===== src/rtl/muldiv_sequencer.sv =====
// HI/LO multiply/divide unit: one radix-2 shift/add-subtract datapath sequenced over
// DATA_W iterations for MULT/MULTU/DIV/DIVU, plus MTHI/MTLO register writes.
module muldiv_sequencer #(
  parameter int DATA_W = 32
) (
  input  logic              clk,
  input  logic              rst_n,
  input  logic              start,
  input  logic [2:0]        op,
  input  logic [DATA_W-1:0] rs_val,
  input  logic [DATA_W-1:0] rt_val,
  input  logic              cancel,
  output logic              busy,
  output logic              done,
  output logic [DATA_W-1:0] hi,
  output logic [DATA_W-1:0] lo
);

  localparam int CNT_W = (DATA_W > 1) ? $clog2(DATA_W) : 1;

  typedef enum logic [1:0] {IDLE, RUN, FIXUP} state_t;

  state_t             state, state_nxt;
  logic [CNT_W-1:0]   counter;
  logic [DATA_W-1:0]  acc_hi, acc_lo, opb, rs_raw;
  logic               is_div, neg_q, neg_r, div_zero;

  logic               accept, md_op, signed_op, sign_a, sign_b;
  logic [DATA_W-1:0]  mag_a, mag_b;
  logic [DATA_W:0]    mul_sum, rem_sh, diff;
  logic signed [2*DATA_W-1:0] prod_fix;
  logic [DATA_W-1:0]  res_hi, res_lo;

  function automatic logic [DATA_W-1:0] neg_word(input logic [DATA_W-1:0] v, input logic en);
    return en ? (~v + 1'b1) : v;
  endfunction

  function automatic logic signed [2*DATA_W-1:0] neg_dword(input logic [2*DATA_W-1:0] v,
                                                           input logic en);
    return en ? $signed(~v + 1'b1) : $signed(v);
  endfunction

  assign accept    = (state == IDLE) && start && !cancel;
  assign md_op     = !op[2];
  assign signed_op = !op[0];
  assign sign_a    = signed_op && rs_val[DATA_W-1];
  assign sign_b    = signed_op && rt_val[DATA_W-1];
  assign mag_a     = neg_word(rs_val, sign_a);
  assign mag_b     = neg_word(rt_val, sign_b);

  // Multiply step: conditional add of the multiplicand, then shift the product right.
  assign mul_sum = {1'b0, acc_hi} + (acc_lo[0] ? {1'b0, opb} : {(DATA_W+1){1'b0}});
  // Restoring divide step: shift the next dividend bit into the remainder and trial-subtract.
  assign rem_sh  = {acc_hi, acc_lo[DATA_W-1]};
  assign diff    = rem_sh - {1'b0, opb};

  assign prod_fix = neg_dword({acc_hi, acc_lo}, neg_q);

  always_comb begin
    res_hi = prod_fix[2*DATA_W-1:DATA_W];
    res_lo = prod_fix[DATA_W-1:0];
    if (is_div) begin
      res_hi = div_zero ? rs_raw : neg_word(acc_hi, neg_r);
      res_lo = div_zero ? {DATA_W{1'b1}} : neg_word(acc_lo, neg_q);
    end
  end

  always_comb begin
    state_nxt = state;
    case (state)
      IDLE:    if (accept && md_op) state_nxt = RUN;
      RUN:     if (cancel) state_nxt = IDLE;
               else if (counter == CNT_W'(DATA_W-1)) state_nxt = FIXUP;
      FIXUP:   state_nxt = IDLE;
      default: state_nxt = IDLE;
    endcase
  end

  always_ff @(posedge clk or negedge rst_n) begin
    if (!rst_n) begin
      state   <= IDLE;
      counter <= '0;
      busy    <= 1'b0;
      done    <= 1'b0;
      hi      <= '0;
      lo      <= '0;
    end else begin
      state   <= state_nxt;
      busy    <= (state_nxt != IDLE);
      done    <= (state == FIXUP) && !cancel;
      counter <= (state == RUN) ? counter + 1'b1 : '0;
      if (accept && op == 3'b100) hi <= rs_val;
      if (accept && op == 3'b101) lo <= rs_val;
      if (state == FIXUP && !cancel) begin
        hi <= res_hi;
        lo <= res_lo;
      end
    end
  end

  // Datapath registers carry no reset; they are always reloaded before use.
  always_ff @(posedge clk) begin
    if (accept && md_op) begin
      acc_hi   <= '0;
      acc_lo   <= mag_a;
      opb      <= mag_b;
      is_div   <= op[1];
      neg_q    <= sign_a ^ sign_b;
      neg_r    <= sign_a;
      div_zero <= op[1] && (rt_val == '0);
      rs_raw   <= rs_val;
    end else if (state == RUN) begin
      if (is_div) begin
        acc_hi <= diff[DATA_W] ? rem_sh[DATA_W-1:0] : diff[DATA_W-1:0];
        acc_lo <= {acc_lo[DATA_W-2:0], ~diff[DATA_W]};
      end else begin
        acc_hi <= mul_sum[DATA_W:1];
        acc_lo <= {mul_sum[0], acc_lo[DATA_W-1:1]};
      end
    end
  end

endmodule


===== config.mk =====
export PLATFORM = asap7
export DESIGN_NAME = muldiv_sequencer
export DESIGN_NICKNAME = d
export VERILOG_FILES = /design/src/rtl/muldiv_sequencer.sv
export SDC_FILE = /design/constraint.sdc
export NUM_CORES = 1
export LEC_CHECK = 0
export BUFFER_PORTS_ARGS = -buffer_cell BUFx2_ASAP7_75t_R
export CORE_ASPECT_RATIO = 2
export CORE_MARGIN = 3
export CORE_UTILIZATION = 45
export CORNER = BC
export CTS_BUF_LIST = BUFx16f_ASAP7_75t_R
export DETAILED_ROUTE_END_ITERATION = 7
export GPL_TIMING_DRIVEN = 0
export PLACE_DENSITY = 0.61
export SYNTH_ARGS = -nofsm -noshare
export SYNTH_HDL_FRONTEND = slang
export SYNTH_SLANG_ARGS = --single-unit

===== constraint.sdc =====
# times in ps, capacitances in fF
create_clock -name clk -period 850 [get_ports clk]
set_clock_uncertainty 10 [all_clocks]
set_input_delay 42.5 -clock clk [delete_from_list [all_inputs] [get_ports clk]]
set_output_delay 42.5 -clock clk [all_outputs]
set_load 5 [all_outputs]

==> results of run 1 <==
## placed cells by master (no fill, tap or decap), drive strengths merged, types with 62 or more instances in the layout
master	synthesis	layout
NOR2	139	139
AO21	308	308
OA21	182	182
OR3	83	83
TIEHI	1	73
OR2	64	64
AND3	83	83
NAND2	119	119
INV	170	176
AND2	124	124
DFFHQN	132	132
AOI21	62	62
OA211	96	96
DFFASRHQN	73	73
BUF	216	398
XNOR2	229	229
## routing by layer
metal	track usage [%]	up-vias	share of wire (%)
M5	5.266	12	6.9
M3	30.03	1514	58
M4	1.753	329	7.1
M7	0.06588	-	0.048
M6	0.02986	4	0.048
M2	18.65	13770	28
M1	-	8939	-
## power by group through the flow
stage / logic (mW) / clock network [mW] / registers [mW]
6_report: 2.32 / 0.298 / 0.613
5_1_grt: 2.38 / 0.305 / 0.619
4_1_cts: 2.30 / 0.297 / 0.613
3_5_place_dp: 2.29 / 0 / 0.623
3_3_place_gp: 2.28 / 0 / 0.622
2_1_floorplan: 1.98 / 0 / 0.607
## area by class of cell
type / count / share of cell area (%)
Buffer: 216 / 4.934
Clock buffer: 13 / 1.301
Clock inverter: 8 / 0.3365
Inverter: 170 / 2.319
Multi-Input combinational cell: 1847 / 63.23
Sequential cell: 205 / 20.64
Tap cell: 264 / 2.401
Tie cell: 73 / 0.9959
Timing Repair Buffer: 169 / 3.843
## state kept, by name, summed over array words and instances (netlist names), 2 cells and up
| signal | count |
|---|---|
| acc_lo | 32 |
| opb | 32 |
| state | 2 |
| hi | 32 |
| counter | 5 |
| acc_hi | 32 |
| lo | 32 |
| rs_raw | 32 |
## worst paths after layout
path,end,cells past startpoint,start,slack (ps)
max,acc_hi[31]$_SDFFE_PP0P_,21,acc_lo[0]$_DFFE_PP_,213
min,div_zero$_DFFE_PP_,3,op[1],4
max reg2reg,acc_hi[31]$_SDFFE_PP0P_,21,acc_lo[0]$_DFFE_PP_,213
min reg2reg,rs_raw[18]$_DFFE_PP_,1,rs_raw[18]$_DFFE_PP_,26
max in group asynchronous,hi[7]$_DFFE_PN0P_,1,rst_n,726
min in group asynchronous,lo[28]$_DFFE_PN0P_,1,rst_n,13
## critical path, cell delays in order, from the launching register on
cell      delay, ps
DFFHQNx1         35
BUFx2            26
BUFx2            33
BUFx2            31
BUFx2            32
BUFx2            35
BUFx2            35
BUFx2            37
BUFx2            37
OR2x2            25
FAx1             21
INVx1            17
AO21x1           18
AO221x1          26
AO31x2           19
AO21x1           23
OA33x2           35
OAI22x1          21
AO31x2           23
AOI221x1         18
OA221x2          29
OAI22x1          10
## cells by family (layout without fill, tap and decap cells)
family,after synthesis,after routing
xor+xnor,269,269
flops,205,205
compound gates,827,827
other cells,1,73
simple gates,709,709
fa+ha+maj,42,42
buf+inv,386,576
## through the flow
step	cells	hold WS (ps)	utilization [%]
final	2965	4.130	50.03
after CTS	2965	0.04490	50.03
after global routing	2965	3.043	50.03
after detailed placement	2906	25.37	48.78
after floorplan	2511	15.60	-
after global placement	2906	26.18	48.78
==> reports/metrics.cfg, run 1 <==
[status]
status=complete, but fails checks
violations=slew limit

[power]
p_seq_share_pct=19.0
intPower_mw=1.875
ir_drop_v=0.002292
swShare_pct=41.98
p_clk_share_pct=9.2
p_leak_nw=205.9
power.total_mw=3.232
netSwitchingPower_mw=1.357
pwr_density_cell_nw_per_um2=10080
comb_power_share_pct=71.8

[detailed_routing]
wl_um=10390
vias_per_cell=8.285
drt_iter0_drc=483
wl_m3_um=6031
drt_first_pass_iters=4
wire_per_inst_um=3.503
drc=0
dr_wl_m4_um=734
antenna_left=0
wl_m2_um=2891
vias=24560

[worst_setup_path]
worstPathArrival_ps=668
path_class=reg2reg
start_kind=register
cp.required_ps=881
crit_path_max_fanout=10
crit_path_end_kind=register

[yosys]
synth_area_um2=292.2
synth_top_area_cell=DFFHQNx1
synthXorXnorAreaFrac_pct=14.77
synth_async_sr_flop_share_pct=35.61
yosysUniqueCellTypes=41
ys_seq_area_share_pct=22.64
synth_cells=2439
synthSimpleGateAreaFrac_pct=21.89
synth.area.top_cells=DFFHQNx1 13%, XNOR2x2 13%, DFFASRHQNx1 9.5%
synth_ff_type=DFFHQNx1
yosys.area.top_type_share_pct=13.17
synth_comb_area_leader=compound AO/OA/AOI/OAI gates
avgSynthCellArea_um2=0.1198
synth-compound-area-share_pct=30.79
synth-seq-cells=205
yosys_warnings=1
yosysMostFrequentCell=AO21x1
synth_common_cells=308 x AO21x1, 228 x XNOR2x2, 215 x BUFx2
yosys.area_share.adder_pct=1.936

[placed_design]
io_buffers=131
dp_slack_ps=227.1
gp_congestion=0.6605
placed_area_um2=312.6
hpwl_um=8553

[cells_and_area]
fin_nets=2768
antenna_cells=0
multi_input_area_um2=202.7
seqCellArea_um2=66.16
drive_above_1_share_pct=45.87
fillers=3585
layout.cell_area.non_filler_um2=320.6
area_growth_pct=9.725

[clock_tree]
clock-sinks=205
numCtsBuffers=13
tritoncts=built
clk_pin_slew_ps=16
cts_root_buffer=BUFx16f
cts_buffer_depth=3
htree_levels=1
insertion_delay_ps=58
postCtsSetupBuffers=0
cts_resized=0
cts_hold_buf=38

[grt]
grt_usage_pct=11.72
grt_pass1_vias=22460
grt-ovfl-total=0
grt_max_degree=74
grt_pass1_wl_um=14340

[timing]
tightest_slew_ps=331.1
finalCriticalPeriod_ps=637.1
grt_setup_unrepaired=false
setup_slack_ps=212.9
maxSlewViolCount=16
hold_viol=0
max_clock_freq_ghz=1.570
period_share_pct=74.96
setup_tns_ps=0
slew_headroom_pct=-3.458
setup_viol=0

[min_path]
hold_class=in2reg

[die]
dieArea_um2=1010
die_w_um=24.02
die_h_um=42.04
core.rowCount=132
core_um2=640.9
io_pins=137
initial_core_util_pct=45.59

[run]
max_cap_viol_count=0

Power figures use the tool's default switching activity.
==> run 2, diff against run 1 <==
Clock period 850 ps to 620 ps, I/O delays scaled along.
==> reports/metrics.cfg, run 2 (synthesized netlist as in run 1, its figures left out) <==
[status]
status=complete, but fails checks  ; unchanged
violations=slew limit  ; unchanged

[clock_tree]
postCtsSetupBuffers=0  ; unchanged
cts_root_buffer=BUFx16f  ; unchanged
clk_pin_slew_ps=14  ; was 16 ps
tritoncts=built  ; unchanged
numCtsBuffers=13  ; unchanged
clock-sinks=205  ; unchanged
insertion_delay_ps=58  ; about the same
cts_buffer_depth=3  ; unchanged
htree_levels=1  ; unchanged

[grt]
grt_pass1_wl_um=14510  ; was 14340 um
grt_usage_pct=11.85  ; was 11.72%
grt-ovfl-total=0  ; unchanged
grt_max_degree=74  ; unchanged
grt_pass1_vias=22790  ; was 22460

[placed_design]
io_buffers=131  ; unchanged
dp.cells=2906  ; unchanged
dp_slack_ps=-2.947  ; was 227.1 ps
hpwl_um=8553  ; unchanged
gp_congestion=0.6605  ; unchanged
placed_area_um2=312.6  ; unchanged

[cells_and_area]
area_growth_pct=11.39  ; was 9.725%
finalNonFillerCells=3031  ; was 2965
layout.cell_area.non_filler_um2=325.5  ; was 320.6 um2
fin_nets=2834  ; was 2768
final_cell_mix=447 x BUFx2, 308 x AO21x1, 228 x XNOR2x2, 182 x OA21x2, 172 x INVx1  ; was 384 x BUFx2, 308 x AO21x1, 228 x XNOR2x2, 182 x OA21x2, 172 x INVx1
drive_above_1_share_pct=47.16  ; was 45.87%
antenna_cells=0  ; unchanged
layout.cells.most_common=BUFx2  ; unchanged
postLayoutCoreUtil_pct=50.78  ; was 50.03%

[die]
core_um2=640.9  ; unchanged
core.rowCount=132  ; unchanged
die_h_um=42.04  ; unchanged
io_pins=137  ; unchanged
initial_core_util_pct=45.59  ; unchanged
dieArea_um2=1010  ; unchanged
die_w_um=24.02  ; unchanged

[timing]
setup_tns_ps=0  ; unchanged
hold_viol=0  ; unchanged
tightest_slew_ps=340.9  ; was 331.1 ps
hold_ws_ps=0.3276  ; was 4.130 ps
maxSlewViolCount=21  ; was 16
grt_setup_unrepaired=false  ; unchanged
period_share_pct=93.61  ; was 74.96%
slew_headroom_pct=-6.533  ; was -3.458%
finalCriticalPeriod_ps=580.4  ; was 637.1 ps
setup_viol=0  ; unchanged
setup_slack_ps=39.65  ; was 212.9 ps
max_clock_freq_ghz=1.723  ; was 1.570 GHz

[min_path]
hold_class=in2async  ; was in2reg

[worst_setup_path]
worstPathArrival_ps=611  ; was 668 ps
start_kind=register  ; unchanged
crit_path_frequent_cell=BUFx2  ; unchanged
crit_path_max_incr_delay_ps=38  ; was 37 ps
crit_path_end_kind=register  ; unchanged
crit_path_max_fanout=19  ; was 10
crit_buf_inv=8  ; was 9
cp_cell_sequence=BUFx2, BUFx2, BUFx2, BUFx2, BUFx3, BUFx3, BUFx3, OR2x2, FAx1, INVx1, AO21x1, AO221x1, AO31x2, AO21x1, OA33x2, OAI22x1, AO31x2, AOI221x1, OA221x2, OAI22x1  ; was BUFx2, BUFx2, BUFx2, BUFx2, BUFx2, BUFx2, BUFx2, BUFx2, OR2x2, FAx1, INVx1, AO21x1, AO221x1, AO31x2, AO21x1, OA33x2, OAI22x1, AO31x2, AOI221x1, OA221x2, OAI22x1
cp.required_ps=651  ; was 881 ps
slowest_stage=BUFx2  ; unchanged
critPathLaunch=acc_lo[0]$_DFFE_PP_  ; unchanged
regToRegStartpoint=acc_lo[0]$_DFFE_PP_  ; unchanged
critPathTopFamily=buffers and inverters  ; unchanged
path_class=reg2reg  ; unchanged

[detailed_routing]
dr_wl_m4_um=750  ; was 734 um
antenna_left=0  ; unchanged
wl_um=10490  ; was 10390 um
wl_m3_um=6074  ; was 6031 um
wl_m2_um=2939  ; was 2891 um
drt_first_pass_iters=4  ; unchanged
drt_iter0_drc=489  ; was 483
drc=0  ; unchanged
vias_per_cell=8.252  ; was 8.285
vias=25010  ; was 24560
wire_per_inst_um=3.460  ; was 3.503 um

[power]
pwr_density_cell_nw_per_um2=13650  ; was 10080 nW/um2
ir_drop_v=0.003130  ; was 0.002292 V
intPower_mw=2.578  ; was 1.875 mW
p_clk_share_pct=9.2  ; about the same
p_seq_share_pct=18.9  ; was 19.0%
p_leak_nw=208.9  ; was 205.9 nW
netSwitchingPower_mw=1.864  ; was 1.357 mW
comb_power_share_pct=71.9  ; was 71.8%
power.total_mw=4.442  ; was 3.232 mW
swShare_pct=41.95  ; was 41.98%

[run]
max_cap_viol_count=0  ; unchanged

[run 2: cell types whose count changed in the layout (fill, tap and decap cells not counted), sizes merged]
cell / before / now
BUF: 398 / 464
[run 2: worst register-to-register path, stage delays in order (launching register included)]
cell and delay (ps):
DFFHQNx1 34, BUFx2 26, BUFx2 37, BUFx2 32
BUFx2 40, BUFx3 35, BUFx3 32, BUFx3 29
OR2x2 24, FAx1 21, INVx1 18, AO21x1 18
AO221x1 26, AO31x2 19, AO21x1 24, OA33x2 36
OAI22x1 22, AO31x2 24, AOI221x1 18, OA221x2 30
OAI22x1 10
[run 2: cell type report]
cell class                      instances  area [um2]
Inverter                              170       7.436
Sequential cell                       205       66.16
Clock buffer                           13       4.170
Fill cell                            3582       315.4
Multi-Input combinational cell       1847       202.7
Clock inverter                          8       1.079
Timing Repair Buffer                  236       17.20
Tie cell                               73       3.193
Buffer                                215       15.79
Tap cell                              264       7.698
[run 2: final timing paths]
check / endpoint / slack (ps) / cells after the start
worst max-delay path: acc_hi[31]$_SDFFE_PP0P_ / 40 / 20
worst max register to register: acc_hi[31]$_SDFFE_PP0P_ / 40 / 20
min in group clk: div_zero$_DFFE_PP_ / 3 / 4
max in group asynchronous: hi[7]$_DFFE_PN0P_ / 506 / 1
worst min register to register: rs_raw[18]$_DFFE_PP_ / 26 / 1
worst min-delay path: hi[26]$_DFFE_PN0P_ / 0.3 / 1
[run 2: routing by layer]
layer | track usage (%) | part of all wire [%] | vias up
M1 | - | - | 9071
M2 | 19.04 | 28 | 13990
M3 | 30.32 | 58 | 1578
M4 | 1.742 | 7.2 | 352
M5 | 5.184 | 6.8 | 13
M6 | 0.02986 | 0.048 | 4
M7 | 0.06588 | 0.048 | -
[run 2: power groups by stage]
stage | logic (mW) | registers (mW) | clock network [mW]
floorplan | 2.71 | 0.832 | 0
global placement | 3.13 | 0.852 | 0
detailed placement | 3.14 | 0.854 | 0
CTS | 3.17 | 0.840 | 0.407
global route | 3.27 | 0.848 | 0.418
finish | 3.19 | 0.841 | 0.409
[run 2: what timing repair did]
item | in CTS | in global routing
hold buffers | 105 | 0
endpoints found under the setup margin | 4 | 4
hold endpoints to repair | 123 | 0
resized for setup | 2 | 1
cloned | 0 | 0
==> run 3, diff against run 2 <==
Settings changed: ABC_AREA set to 1, HOLD_SLACK_MARGIN set to 8.0.
==> reports/metrics.cfg, run 3 <==
[power]
p_clk_share_pct=9.0  ; was 9.2%
pwr_density_cell_nw_per_um2=12970  ; was 13650 nW/um2
swShare_pct=50.94  ; was 41.95%
intPower_mw=2.365  ; was 2.578 mW
ir_drop_v=0.003428  ; was 0.003130 V
p_leak_nw=222.7  ; was 208.9 nW
p_seq_share_pct=17.0  ; was 18.9%
netSwitchingPower_mw=2.456  ; was 1.864 mW
comb_power_share_pct=73.9  ; was 71.9%

[yosys]
synth_ff_type=DFFHQNx1  ; unchanged
synth-seq-cells=205  ; unchanged
yosysMostFrequentCell=INVx1  ; was AO21x1
synth_common_cells=398 x INVx1, 371 x NAND2x1, 342 x NOR2x1  ; was 308 x AO21x1, 228 x XNOR2x2, 215 x BUFx2
synth.area.top_cells=DFFHQNx1 12%, NAND2x1 9.8%, AOI21x1 9.2%  ; was DFFHQNx1 13%, XNOR2x2 13%, DFFASRHQNx1 9.5%
yosys_warnings=1  ; unchanged
yosys.area.top_type_share_pct=11.57  ; was 13.17%
synth_async_sr_flop_share_pct=35.61  ; unchanged
ys_seq_area_share_pct=19.88  ; was 22.64%
yosysUniqueCellTypes=42  ; was 41
synth_top_area_cell=DFFHQNx1  ; unchanged
synth_cells=3025  ; was 2439
synth_area_um2=332.8  ; was 292.2 um2
avgSynthCellArea_um2=0.1100  ; was 0.1198 um2

[grt]
grt_pass1_wl_um=16520  ; was 14510 um
grt-ovfl-total=0  ; unchanged
grt_pass1_vias=26210  ; was 22790
grt_usage_pct=12.37  ; was 11.85%
grt_max_degree=74  ; unchanged

[cells_and_area]
final_cell_mix=443 x BUFx2, 399 x INVx1, 371 x NAND2x1, 342 x NOR2x1, 297 x AO21x1  ; was 447 x BUFx2, 308 x AO21x1, 228 x XNOR2x2, 182 x OA21x2, 172 x INVx1
postLayoutCoreUtil_pct=50.95  ; was 50.78%
fin_nets=3487  ; was 2834
drive_above_1_share_pct=28.73  ; was 47.16%
layout.cells.most_common=BUFx2  ; unchanged
area_growth_pct=11.74  ; was 11.39%
antenna_cells=0  ; unchanged

[worst_setup_path]
worstReg2RegEnd=acc_hi[12]$_SDFFE_PP0P_  ; was acc_hi[31]$_SDFFE_PP0P_
cp.required_ps=657  ; was 651 ps
crit_path_end_kind=register  ; unchanged
r2r_setup_slack_ps=216  ; was 40 ps
start_kind=register  ; unchanged
crit_path_max_fanout=10  ; was 19
worstPathArrival_ps=440  ; was 611 ps
r2r_cells=16  ; was 20
path_class=reg2reg  ; unchanged
regToRegStartpoint=acc_lo[31]$_DFFE_PP_  ; was acc_lo[0]$_DFFE_PP_

[detailed_routing]
drt_first_pass_iters=4  ; unchanged
vias=27840  ; was 25010
wire_per_inst_um=3.221  ; was 3.460 um
antenna_left=0  ; unchanged
drc=0  ; unchanged
wl_m3_um=6643  ; was 6074 um
wl_m2_um=2964  ; was 2939 um
drt_iter0_drc=424  ; was 489
dr_wl_m4_um=878  ; was 750 um
vias_per_cell=7.518  ; was 8.252
wl_um=11930  ; was 10490 um

[timing]
setup_viol=0  ; unchanged
setup_slack_ps=216.1  ; was 39.65 ps
tightest_slew_ps=281.0  ; was 340.9 ps
hold_viol=0  ; unchanged
slew_headroom_pct=12.20  ; was -6.533%
maxSlewViolCount=0  ; was 21
period_share_pct=65.14  ; was 93.61%
finalCriticalPeriod_ps=403.9  ; was 580.4 ps
setup_tns_ps=0  ; unchanged
max_clock_freq_ghz=2.476  ; was 1.723 GHz
grt_setup_unrepaired=false  ; unchanged

[clock_tree]
numCtsBuffers=13  ; unchanged
cts_resized=0  ; was 2
clock-sinks=205  ; unchanged
htree_levels=1  ; unchanged
insertion_delay_ps=60  ; was 58 ps
cts_buffer_depth=3  ; unchanged
tritoncts=built  ; unchanged
clk_pin_slew_ps=16  ; was 14 ps
cts_root_buffer=BUFx16f  ; unchanged

[die]
io_pins=137  ; unchanged
dieArea_um2=1122  ; was 1010 um2
initial_core_util_pct=45.60  ; was 45.59%
core.rowCount=141  ; was 132
die_h_um=44.46  ; was 42.04 um
die_w_um=25.23  ; was 24.02 um
core_um2=729.8  ; was 640.9 um2

[placed_design]
hpwl_um=10280  ; was 8553 um
io_buffers=135  ; was 131
dp_slack_ps=224.1  ; was -2.947 ps
gp_congestion=0.7499  ; was 0.6605

[min_path]
hold_class=in2async  ; unchanged

[status]
status=finished, final reports clean  ; was complete, but fails checks

[run]
max_cap_viol_count=0  ; unchanged

[run 3: repair_timing]
action | CTS | global route
hold endpoints to repair | 184 | 0
setup buffers | 0 | 0
hold buffers | 167 | 0
[run 3: worst max-delay path: stages (launching register included)]
cell      delay [ps]
DFFHQNx1          35
BUFx2             25
NAND2x1           24
INVx1             15
FAx1              36
INVx1             25
NOR2x1            13
OAI21x1           10
OAI21x1           19
NAND2x1           19
AOI21x1           19
OAI21x1           19
NAND2x2           34
BUFx6f            27
AND3x1            22
NOR2x1             9
AOI21x1           10
[run 3: through the flow]
step | power (mW) | area, um2 | hold slack (ps) | instances
finish | 4.822 | 371.9 | 11.08 | 3703
global route | 4.950 | 371.9 | 11.89 | 3703
CTS | 4.799 | 371.9 | 8.116 | 3703
detailed placement | 4.344 | 354.0 | 24.60 | 3514
global placement | 4.320 | 354.0 | 24.53 | 3514
floorplan | 3.838 | 335.9 | 4.097 | 3097
[run 3: worst max-delay path by stage]
stage	from	to	cells past startpoint
2_1_floorplan	acc_lo[31]$_DFFE_PP_	acc_hi[10]$_SDFFE_PP0P_	16
3_3_place_gp	acc_lo[31]$_DFFE_PP_	acc_hi[11]$_SDFFE_PP0P_	16
3_5_place_dp	acc_lo[31]$_DFFE_PP_	acc_hi[11]$_SDFFE_PP0P_	16
4_1_cts	acc_lo[31]$_DFFE_PP_	acc_hi[12]$_SDFFE_PP0P_	16
5_1_grt	acc_lo[31]$_DFFE_PP_	acc_hi[12]$_SDFFE_PP0P_	16
6_report	acc_lo[31]$_DFFE_PP_	acc_hi[12]$_SDFFE_PP0P_	16
[run 3: area by class of cell]
cell class | count | area, um2
well taps | 282 | 8.223
plain buffers | 176 | 13.63
fillers | 4205 | 357.9
clock buffers | 14 | 4.491
tie cells | 73 | 3.193
clock inverters | 8 | 1.196
inverters | 421 | 18.76
multi-input cells | 2222 | 234.2
flip-flops and latches | 205 | 66.16
repair buffers | 302 | 22.02
[run 3: logic make-up (layout without fill, tap and decap cells)]
| family | after synthesis | count (layout) | share of synthesized area [%] |
|---|---|---|---|
| compound gates | 985 | 985 | 32.04 |
| xor+xnor | 193 | 193 | 9.306 |
| fa+ha+maj | 2 | 2 | 0.1227 |
| buf+inv | 597 | 921 | 9.735 |
| flops | 205 | 205 | 19.88 |
| other cells | 1 | 73 | 0.01314 |
| simple gates | 1042 | 1042 | 28.90 |
[run 3: power groups by stage]
stage | combinational, mW | clock, mW | sequential, mW
floorplan | 3.02 | 0 | 0.818
global placement | 3.48 | 0 | 0.835
detailed placement | 3.51 | 0 | 0.837
CTS | 3.54 | 0.432 | 0.822
global route | 3.67 | 0.445 | 0.830
finish | 3.57 | 0.435 | 0.822
[run 3: layer usage]
layer	track usage, %	up-vias	part of all wire, %
M5	8.943	9	12
M1	-	10520	-
M2	18.32	15160	25
M4	1.968	447	7.4
M6	0.005372	10	0.0084
M7	0.4254	-	0.42
M3	30.06	1699	56
